[src/rtl/uart_rx_ctrl.sv]
// UART receive frame sequencer: start/data/parity/stop bit timing, edge and bit counters, error checks.
// Latency: data_valid one cycle after the stop-bit end; no backpressure, the frame runs off the line timing.
module uart_rx_ctrl #(
    parameter int Data_width = 8
) (
    input  logic       CLK,
    input  logic       RST,
    input  logic       RX_IN,
    input  logic [5:0] prescale,
    input  logic       PAR_EN,
    input  logic       PAR_TYP,
    input  logic       sampled_bit,
    output logic       dat_samp_en,
    output logic       deser_en,
    output logic [5:0] edge_cnt,
    output logic [3:0] bit_cnt,
    output logic       data_valid,
    output logic       par_err,
    output logic       stop_err
);

    localparam logic [3:0] LastData = 4'(Data_width);

    typedef enum logic [2:0] {
        IDLE,
        START,
        DATA,
        PARITY,
        STOP
    } state_t;

    state_t     state_q, state_d;
    logic [5:0] edge_q, edge_d;
    logic [3:0] bit_q, bit_d;
    logic [5:0] presc_q, presc_d;
    logic       par_en_q, par_en_d;
    logic       par_typ_q, par_typ_d;
    logic       run_par_q, run_par_d;
    logic       par_err_q, par_err_d;
    logic       stop_err_q, stop_err_d;
    logic       dv_q, dv_d;
    logic       bit_end;

    always_ff @(posedge CLK) begin
        if (RST) begin
            state_q    <= IDLE;
            edge_q     <= '0;
            bit_q      <= '0;
            presc_q    <= '0;
            par_en_q   <= 1'b0;
            par_typ_q  <= 1'b0;
            run_par_q  <= 1'b0;
            par_err_q  <= 1'b0;
            stop_err_q <= 1'b0;
            dv_q       <= 1'b0;
        end else begin
            state_q    <= state_d;
            edge_q     <= edge_d;
            bit_q      <= bit_d;
            presc_q    <= presc_d;
            par_en_q   <= par_en_d;
            par_typ_q  <= par_typ_d;
            run_par_q  <= run_par_d;
            par_err_q  <= par_err_d;
            stop_err_q <= stop_err_d;
            dv_q       <= dv_d;
        end
    end

    // Bit boundaries use the prescale captured at frame start, never the live input.
    assign bit_end = (edge_q == presc_q - 6'd1);

    always_comb begin
        state_d    = state_q;
        edge_d     = edge_q;
        bit_d      = bit_q;
        presc_d    = presc_q;
        par_en_d   = par_en_q;
        par_typ_d  = par_typ_q;
        run_par_d  = run_par_q;
        par_err_d  = par_err_q;
        stop_err_d = stop_err_q;
        dv_d       = 1'b0;

        if (state_q != IDLE) begin
            edge_d = bit_end ? 6'd0 : edge_q + 6'd1;
        end

        case (state_q)
            IDLE: begin
                edge_d = '0;
                bit_d  = '0;
                if (!RX_IN) begin
                    state_d    = START;
                    presc_d    = prescale;
                    par_en_d   = PAR_EN;
                    par_typ_d  = PAR_TYP;
                    run_par_d  = 1'b0;
                    par_err_d  = 1'b0;
                    stop_err_d = 1'b0;
                end
            end
            START: begin
                if (bit_end) begin
                    if (!sampled_bit) begin
                        state_d = DATA;
                        bit_d   = 4'd1;
                    end else begin
                        state_d = IDLE;
                        bit_d   = '0;
                    end
                end
            end
            DATA: begin
                if (bit_end) begin
                    run_par_d = run_par_q ^ sampled_bit;
                    if (bit_q < LastData) begin
                        bit_d = bit_q + 4'd1;
                    end else begin
                        bit_d   = LastData + 4'd1;
                        state_d = par_en_q ? PARITY : STOP;
                    end
                end
            end
            PARITY: begin
                if (bit_end) begin
                    par_err_d = (sampled_bit != (run_par_q ^ par_typ_q));
                    bit_d     = LastData + 4'd2;
                    state_d   = STOP;
                end
            end
            STOP: begin
                if (bit_end) begin
                    stop_err_d = ~sampled_bit;
                    dv_d       = sampled_bit & ~par_err_q;
                    bit_d      = '0;
                    state_d    = IDLE;
                end
            end
            default: begin
                state_d = IDLE;
                edge_d  = '0;
                bit_d   = '0;
            end
        endcase
    end

    assign dat_samp_en = (state_q != IDLE);
    assign deser_en    = (state_q == DATA);
    assign edge_cnt    = edge_q;
    assign bit_cnt     = bit_q;
    assign data_valid  = dv_q;
    assign par_err     = par_err_q;
    assign stop_err    = stop_err_q;

endmodule

[config.mk]
export PLATFORM = asap7
export DESIGN_NAME = uart_rx_ctrl
export DESIGN_NICKNAME = d
export VERILOG_FILES = /design/src/rtl/uart_rx_ctrl.sv
export SDC_FILE = /design/constraint.sdc
export NUM_CORES = 1
export LEC_CHECK = 0
export BUFFER_PORTS_ARGS = -buffer_cell BUFx2_ASAP7_75t_R
export CORE_MARGIN = 1
export CORE_UTILIZATION = 55
export CORNER = WC
export DETAILED_ROUTE_END_ITERATION = 6
export PLACE_DENSITY_LB_ADDON = 0.25
export REMOVE_ABC_BUFFERS = 1
export SETUP_SLACK_MARGIN = 50.0
export SYNTH_ARGS = -nofsm -noshare
export SYNTH_HDL_FRONTEND = slang
export SYNTH_SLANG_ARGS = --single-unit
[constraint.sdc]
# times in ps, capacitances in fF
create_clock -name CLK -period 627 [get_ports CLK]
set_input_delay 31.35 -clock CLK [delete_from_list [all_inputs] [get_ports CLK]]
set_output_delay 31.35 -clock CLK [all_outputs]
set_load 5 [all_outputs]
==> results of run 1 <==
-- state kept, by name (all words and copies together), names as in the netlist --
signal / cells
par_typ_q: 1
state_q: 3
bit_cnt: 4
par_en_q: 1
stop_err: 1
run_par_q: 1
presc_q: 6
edge_cnt: 6
data_valid: 1
par_err: 1
-- routing by layer --
metal	wire length, um	part of all wire
M5	18	0.049
M7	0	0
M3	194	0.52
M2	130	0.35
M6	0	0
M4	27	0.073
-- cell usage after synthesis, types with 3 or more instances --
master                count  share of area
DFFHQNx1_ASAP7_75t_R     25           0.33
INVx1_ASAP7_75t_R        21          0.042
NAND2x1_ASAP7_75t_R      18          0.072
AND3x1_ASAP7_75t_R       13          0.052
OA211x2_ASAP7_75t_R      12          0.064
BUFx2_ASAP7_75t_R        11          0.037
OR3x1_ASAP7_75t_R        10          0.040
AO21x1_ASAP7_75t_R        6          0.024
OA21x2_ASAP7_75t_R        5          0.023
OR2x2_ASAP7_75t_R         5          0.020
INVx2_ASAP7_75t_R         4          0.011
NOR2x1_ASAP7_75t_R        4          0.016
AND2x2_ASAP7_75t_R        3          0.012
AND4x1_ASAP7_75t_R        3          0.014
BUFx3_ASAP7_75t_R         3          0.012
BUFx6f_ASAP7_75t_R        3          0.020
OAI21x1_ASAP7_75t_R       3          0.016
XNOR2x2_ASAP7_75t_R       3          0.022
-- logic make-up (layout without fill, tap and decap cells) --
family	after synthesis	count (layout)	share of synthesized area
DFF	25	25	0.334
and+or+nand+nor	68	68	0.302
xor gates and xnor gates	9	9	0.0688
AOI/OAI and AO/OA	32	32	0.174
buffers and inverters	42	63	0.122
-- worst max-delay path, stage by stage, from the launching register on --
cell and delay (ps):
DFFHQNx1_ASAP7_75t_R 124, AND4x1_ASAP7_75t_R 70, AO21x1_ASAP7_75t_R 33, AND5x2_ASAP7_75t_R 71, AO21x1_ASAP7_75t_R 68, AND3x1_ASAP7_75t_R 47
OA211x2_ASAP7_75t_R 38
-- final cells by class --
type	instances	share of cell area
clock buffer	4	0.0119
inverter	25	0.0471
multi-input combinational	109	0.486
sequential	25	0.298
tap	46	0.0549
timing repair buffer	34	0.101
-- how the worst max path moves through the flow --
| stage | startpoint | end |
|---|---|---|
| finish | presc_q[0]$_SDFFE_PP0P_ | bit_cnt[2]$_SDFFE_PP0P_ |
| global route | presc_q[0]$_SDFFE_PP0P_ | bit_cnt[2]$_SDFFE_PP0P_ |
| CTS | presc_q[0]$_SDFFE_PP0P_ | bit_cnt[2]$_SDFFE_PP0P_ |
| detailed placement | presc_q[0]$_SDFFE_PP0P_ | bit_cnt[2]$_SDFFE_PP0P_ |
| global placement | presc_q[0]$_SDFFE_PP0P_ | bit_cnt[2]$_SDFFE_PP0P_ |
| floorplan | presc_q[1]$_SDFFE_PP0P_ | bit_cnt[2]$_SDFFE_PP0P_ |
-- power by group --
| group | switching, mW | internal (mW) | total, mW |
|---|---|---|---|
| Sequential | 0.00961 | 0.0491 | 0.0587 |
| Combinational | 0.0434 | 0.0380 | 0.0816 |
| Clock | 0.0107 | 0.00508 | 0.0158 |
-- stage by stage --
| step | instance area, sq um | instances | power (mW) | hold WS (ps) | utilization |
|---|---|---|---|---|---|
| 2_1_floorplan | 20.3 | 159 | 0.129 | 22.7 | - |
| 3_3_place_gp | 23.6 | 231 | 0.140 | 73.1 | 0.606 |
| 3_5_place_dp | 23.6 | 231 | 0.141 | 73.0 | 0.606 |
| 4_1_cts | 24.4 | 243 | 0.156 | 6.06 | 0.628 |
| 5_1_grt | 24.4 | 243 | 0.162 | 4.90 | 0.628 |
| 6_report | 24.4 | 243 | 0.156 | 6.75 | 0.628 |
-- placed cells by master, fill, tap and decap left out, types with 2 or more instances in the layout --
cell,n
OAI21x1_ASAP7_75t_R,3
OR4x1_ASAP7_75t_R,2
AND2x2_ASAP7_75t_R,3
INVx1_ASAP7_75t_R,21
INVx2_ASAP7_75t_R,4
OR5x1_ASAP7_75t_R,2
OR3x1_ASAP7_75t_R,10
XNOR2x2_ASAP7_75t_R,3
DFFHQNx1_ASAP7_75t_R,25
BUFx2_ASAP7_75t_R,38
XOR2x1_ASAP7_75t_R,2
NAND3x1_ASAP7_75t_R,2
OA21x2_ASAP7_75t_R,5
AOI221x1_ASAP7_75t_R,2
AND3x1_ASAP7_75t_R,13
XNOR2x1_ASAP7_75t_R,2
AND5x1_ASAP7_75t_R,2
OA211x2_ASAP7_75t_R,12
XOR2x2_ASAP7_75t_R,2
OR2x2_ASAP7_75t_R,5
AND4x1_ASAP7_75t_R,3
AO21x1_ASAP7_75t_R,6
NOR2x1_ASAP7_75t_R,4
NAND2x1_ASAP7_75t_R,18
==> impl_summary.log, run 1 <==
[metrics] run status: finished, final reports clean
[metrics] Starting DRT DRC Count: 13
[metrics] M2 demand-to-capacity share in global routing: 0.138
[metrics] Netlist cell types: 34
[metrics] M4 Use GR: 0.0189
[metrics] count of inserted antenna diode cells: 0
[metrics] Hold Crit Depth: 3
[metrics] Avg Vias per Cell: 6.30
[metrics] Die Height: 8.30 um
[metrics] Worst Hold Path EP: stop_err$_SDFFE_PP0P_
[metrics] number of global-route vias before repair: 1554
[metrics] Yosys Warn Count: 1
[metrics] count of instances resized after the clock tree is built: 0
[metrics] GR Overflow Total: 0
[metrics] global-route usage over all layers: 0.0700
[metrics] die outline area: 68.9 sq um
[metrics] row count: 23
[metrics] global-route wire length before repair: 624 um
[metrics] #FFs+latches synth: 25
[metrics] average footprint of a synthesized cell: 0.124 sq um
[metrics] DRT antenna net count: 0
[metrics] storage element area: 7.29 sq um
[metrics] Worst Path Required: 682 ps
[metrics] source of the worst hold timing path: RST
[metrics] setup fix buffers added after clock tree synthesis: 0
[metrics] maximum VDD drop: 1970 uV
[metrics] Sink Count: 25
[metrics] number of levels the H-tree was split into: 1
[metrics] time the worst path needs with I/O delays and setup: 472 ps
[metrics] worst skew pair latency: 74 ps
[metrics] Startpoint Class: flip-flop
[metrics] number of clock buffers inserted by TritonCTS: 3
[metrics] end of the worst register-to-register path: bit_cnt[2]$_SDFFE_PP0P_
[metrics] Reg2Reg Depth: 6
[metrics] post-synthesis cell area: 21.8 sq um
[metrics] number of hold-slack violations in the final timing report: 0
[metrics] startpoint of the worst-slack reg-to-reg timing path: presc_q[0]$_SDFFE_PP0P_
[metrics] Rel. slew slack: 0.427
[metrics] unrepaired setup endpoints after global routing: false
[metrics] synthesis-to-finish area growth: 12.0%
[metrics] critical path start-end classification: reg2reg
[metrics] leakage power total: 292 nW
[metrics] reg-to-reg setup timing slack: 155 ps
[metrics] Die Wd: 8.30 um
[metrics] count of pins over their slew limit: 0
[metrics] Max clock buf depth: 2
[metrics] primary flip-flop cell chosen by synthesis mapping: DFFHQNx1_ASAP7_75t_R
[metrics] Setup violations, final: 0
[metrics] Nets: 210
[metrics] hold buffer count at cts: 8
[metrics] transition time of the tightest slew-check pin: 183 ps
[metrics] synthesized netlist cell count: 176
[metrics] CTS tree: done
[metrics] path type of the worst min-delay path: in2reg
[metrics] maximum fanout encountered on the critical timing path: 6
[metrics] layout cell share with drive strength beyond 1: 0.396
[metrics] DRC violations left: 0
[metrics] CTS Root Cell: BUFx2_ASAP7_75t_R
[metrics] GR Util M3: 0.155
[metrics] Pwr Density: 6390 nW/um^2
[metrics] number of I/O pins: 27
[metrics] Achievable Freq: 2.12 GHz
[metrics] maximum number of pins on one net before global-route repair: 16
[metrics] filler cell count in the final layout: 224
[metrics] routed vias: 1531
[metrics] Core Footprint: 38.9 sq um
[metrics] iteration count of the initial detailed-routing pass: 2
[metrics] number of input and output port buffers inserted: 26
[metrics] proportion of synthesized chip area in sequential cells: 0.334
[metrics] # Max-Cap Violations: 0
[metrics] share of the clock period used by the worst path: 0.752
[metrics] Initial Utilization: 0.561
[metrics] Multi-input gate area: 11.9 sq um
[metrics] nature of the critical path endpoint: flip-flop
[metrics] Layout Skew: 7.83 ps
[metrics] critical path data arrival time: 526 ps
[metrics] Async S/R FF share, synth: 0
[metrics] WL per Instance: 1.53 um
[metrics] placement-stage worst setup slack: 164 ps
[metrics] worst-case setup margin in the final layout: 155 ps
[metrics] accumulated negative setup slack: 0 ps
[metrics] placer congestion estimate: 0.509
[metrics] sum of net half-perimeters after detailed placement: 298 um
[metrics] Clock Pin Slew Worst Setup and Hold Paths: 62 ps
[metrics] GRT busiest layer: M3
[metrics] total length of routed wires: 371 um
(Power assumes the default switching activity.)
==> inputs of run 2 (changes only) <==
==> constraint.sdc (replaced) <==
# times in ps, capacitances in fF
create_clock -name CLK -period 470 [get_ports CLK]
set_input_delay 23.5 -clock CLK [delete_from_list [all_inputs] [get_ports CLK]]
set_output_delay 23.5 -clock CLK [all_outputs]
set_load 5 [all_outputs]
==> run 2 against run 1 <==
  * Combinational power rose by 57%
  * Non-clock buffer count grew 18
  * Highest routed layer unchanged
  * Worst hold slack better by 3.1 ps
  * Global-route usage is 0.65 points higher
  * Routed wire length rose by 8.6%
  * Setup slack lost 130 ps
  * First-iteration DRC count grew 31%
  * Total power increased by 43%
  * Register-to-register slack lost 130 ps
==> impl_summary.log, run 2 (same netlist as run 1, synthesis figures left out) <==
[metrics] run status: finished, final reports clean
[metrics] synthesis-to-finish area growth: 18.5%
[metrics] total length of routed wires: 403 um (+8.6%)
[metrics] global-route usage over all layers: 0.0765 (+0.00650)
[metrics] Core Footprint: 38.9 sq um (unchanged)
[metrics] CTS Root Cell: BUFx2_ASAP7_75t_R
[metrics] Setup violations, final: 0 (unchanged)
[metrics] time the worst path needs with I/O delays and setup: 443 ps (-28.4 ps)
[metrics] Initial Utilization: 0.561 (unchanged)
[metrics] maximum number of pins on one net before global-route repair: 14 (-2)
[metrics] end of the worst register-to-register path: bit_cnt[2]$_SDFFE_PP0P_
[metrics] # Max-Cap Violations: 0 (unchanged)
[metrics] Die Height: 8.30 um (unchanged)
[metrics] length of routed wiring on M2: 145 um (+12%)
[metrics] worst skew pair latency: 74 ps (about the same)
[metrics] CTS tree: done
[metrics] sum of net half-perimeters after detailed placement: 305 um (+2.5%)
[metrics] path type of the worst min-delay path: in2reg
[metrics] Max clock buf depth: 2 (unchanged)
[metrics] overall power: 223 uW (+43%)
[metrics] die outline area: 68.9 sq um (unchanged)
[metrics] reg-to-reg setup timing slack: 27 ps (-129 ps)
[metrics] Reg2Reg Depth: 7 (+1)
[metrics] DRC violations left: 0 (unchanged)
[metrics] share of the clock period used by the worst path: 0.943 (+0.191)
[metrics] row count: 23 (unchanged)
[metrics] count of inserted antenna diode cells: 0 (unchanged)
[metrics] global-route wire length before repair: 681 um (+9.1%)
[metrics] Nets: 228 (+8.6%)
[metrics] Die Wd: 8.30 um (unchanged)
[metrics] start point of the critical path: presc_q[1]$_SDFFE_PP0P_
[metrics] Worst Path Required: 524 ps (-158 ps)
[metrics] Multi-input gate area: 12.0 sq um (+0.61%)
[metrics] Sink Count: 25 (unchanged)
[metrics] Rel. slew slack: 0.613 (+0.186)
[metrics] Pwr Density: 8610 nW/um^2 (+35%)
[metrics] nature of the critical path endpoint: flip-flop
[metrics] accumulated negative setup slack: 0 ps (unchanged)
[metrics] routed vias: 1589 (+3.8%)
[metrics] GR Overflow Total: 0 (unchanged)
[metrics] maximum VDD drop: 2810 uV (+43%)
[metrics] Starting DRT DRC Count: 17 (+4)
[metrics] Avg Vias per Cell: 6.09 (-3.4%)
[metrics] unrepaired setup endpoints after global routing: true
[metrics] leading cell types in the layout, fill and taps excluded: 54 x BUFx2_ASAP7_75t_R, 25 x DFFHQNx1_ASAP7_75t_R, 20 x INVx1_ASAP7_75t_R, 17 x NAND2x1_ASAP7_75t_R, 13 x AND3x1_ASAP7_75t_R
[metrics] number of global-route vias before repair: 1635 (+5.2%)
[metrics] number of I/O pins: 27 (unchanged)
[metrics] storage element area: 7.29 sq um (unchanged)
[metrics] iteration count of the initial detailed-routing pass: 2 (unchanged)
[metrics] total M4 wirelength after detailed routing: 24 um (-11%)
[metrics] number of clock buffers inserted by TritonCTS: 3 (unchanged)
[metrics] Clock Pin Slew Worst Setup and Hold Paths: 66 ps (+4 ps)
[metrics] WL per Instance: 1.54 um (+1.1%)
[metrics] number of input and output port buffers inserted: 26 (unchanged)
[metrics] transition time of the tightest slew-check pin: 124 ps (-59.5 ps)
[metrics] Layout Cell Area excl Fill: 25.9 sq um (+5.8%)
[metrics] layout cell share with drive strength beyond 1: 0.460 (+0.0645)
[metrics] number of levels the H-tree was split into: 1 (unchanged)
[metrics] placer congestion estimate: 0.503 (-1.2%)
[metrics] M3 WL: 213 um (+9.8%)
[metrics] DRT antenna net count: 0 (unchanged)
[metrics] number of hold-slack violations in the final timing report: 0 (unchanged)
[metrics] Layout Skew: 7.62 ps (-0.215 ps)
[metrics] startpoint of the worst-slack reg-to-reg timing path: presc_q[1]$_SDFFE_PP0P_
[metrics] Achievable Freq: 2.26 GHz (+6.4%)
[metrics] count of pins over their slew limit: 0 (unchanged)
[metrics] filler cell count in the final layout: 215 (-4.0%)
[metrics] critical path data arrival time: 497 ps (-29 ps)
[metrics] most common cell after layout, fill and taps aside: BUFx2_ASAP7_75t_R
[metrics] Startpoint Class: flip-flop
[metrics] CP endpoint: bit_cnt[2]$_SDFFE_PP0P_
[metrics] area post-placement: 24.1 sq um (+2.2%)
[metrics] maximum fanout encountered on the critical timing path: 5 (-1)
[metrics] leakage power total: 315 nW (+7.8%)
[metrics] critical path start-end classification: reg2reg
==> run 2: cell count changes in the layout (fill, tap and decap cells not counted) <==
cell / change
NAND2x1_ASAP7_75t_R: -1
BUFx3_ASAP7_75t_R: +2
BUFx2_ASAP7_75t_R: +16
AO21x2_ASAP7_75t_R: +1
INVx1_ASAP7_75t_R: -1
INVx2_ASAP7_75t_R: +1
AO21x1_ASAP7_75t_R: -1
NAND2x2_ASAP7_75t_R: +1
==> run 2: how the worst min path moves through the flow <==
stage,cells past startpoint,slack (ps),from,endpoint
6_report,4,10,RX_IN,state_q[1]$_SDFFE_PP0P_
5_1_grt,4,8,RX_IN,state_q[1]$_SDFFE_PP0P_
4_1_cts,4,7,sampled_bit,stop_err$_SDFFE_PP0P_
3_5_place_dp,2,66,sampled_bit,data_valid$_SDFF_PP0_
3_3_place_gp,2,65,sampled_bit,data_valid$_SDFF_PP0_
2_1_floorplan,1,15,RST,stop_err$_SDFFE_PP0P_
==> run 2: per-layer routing <==
metal / track usage / share of wire
M2: 0.151 / 0.36
M3: 0.170 / 0.53
M4: 0.0195 / 0.060
M5: 0.0301 / 0.050
M6: 0 / 0
M7: 0 / 0
==> run 2: per-stage QoR <==
step                      setup slack [ps]  hold slack, ps  utilization  instances
after floorplan                       31.4            14.8            -        159
after global placement                19.4            65.0        0.619        238
after detailed placement              12.5            66.4        0.619        238
after CTS                             29.4            6.85        0.659        258
after global routing                  19.2            8.35        0.665        261
final                                 26.7            9.90        0.665        261
==> run 2: final cells by class <==
| class | instances | share of cell area |
|---|---|---|
| clock buffers | 4 | 0.0113 |
| repair buffers | 52 | 0.148 |
| well taps | 46 | 0.0519 |
| inverters | 25 | 0.0451 |
| multi-input cells | 109 | 0.462 |
| flip-flops and latches | 25 | 0.282 |
==> run 2: worst max-delay path, stage by stage, from the launching register on <==
cell	delay, ps
DFFHQNx1_ASAP7_75t_R	114
XOR2x1_ASAP7_75t_R	49
AND3x1_ASAP7_75t_R	41
AO21x2_ASAP7_75t_R	26
AND5x2_ASAP7_75t_R	61
AO21x2_ASAP7_75t_R	51
AND3x1_ASAP7_75t_R	41
OA211x2_ASAP7_75t_R	38
==> run 2: report_power, final <==
part	internal, mW	switching, mW	total [mW]
registers	0.0654	0.00786	0.0734
clock network	0.00678	0.0147	0.0215
logic	0.0602	0.0674	0.128
==> run 2: repair_timing <==
action                                  4_1_cts  5_1_grt
setup buffers                                 6        3
gates cloned                                  0        0
pin swaps                                     7        6
hold buffers                                 10        0
endpoints found under the setup margin       17       19
resized for setup                             3        1
hold endpoints to repair                     11        0
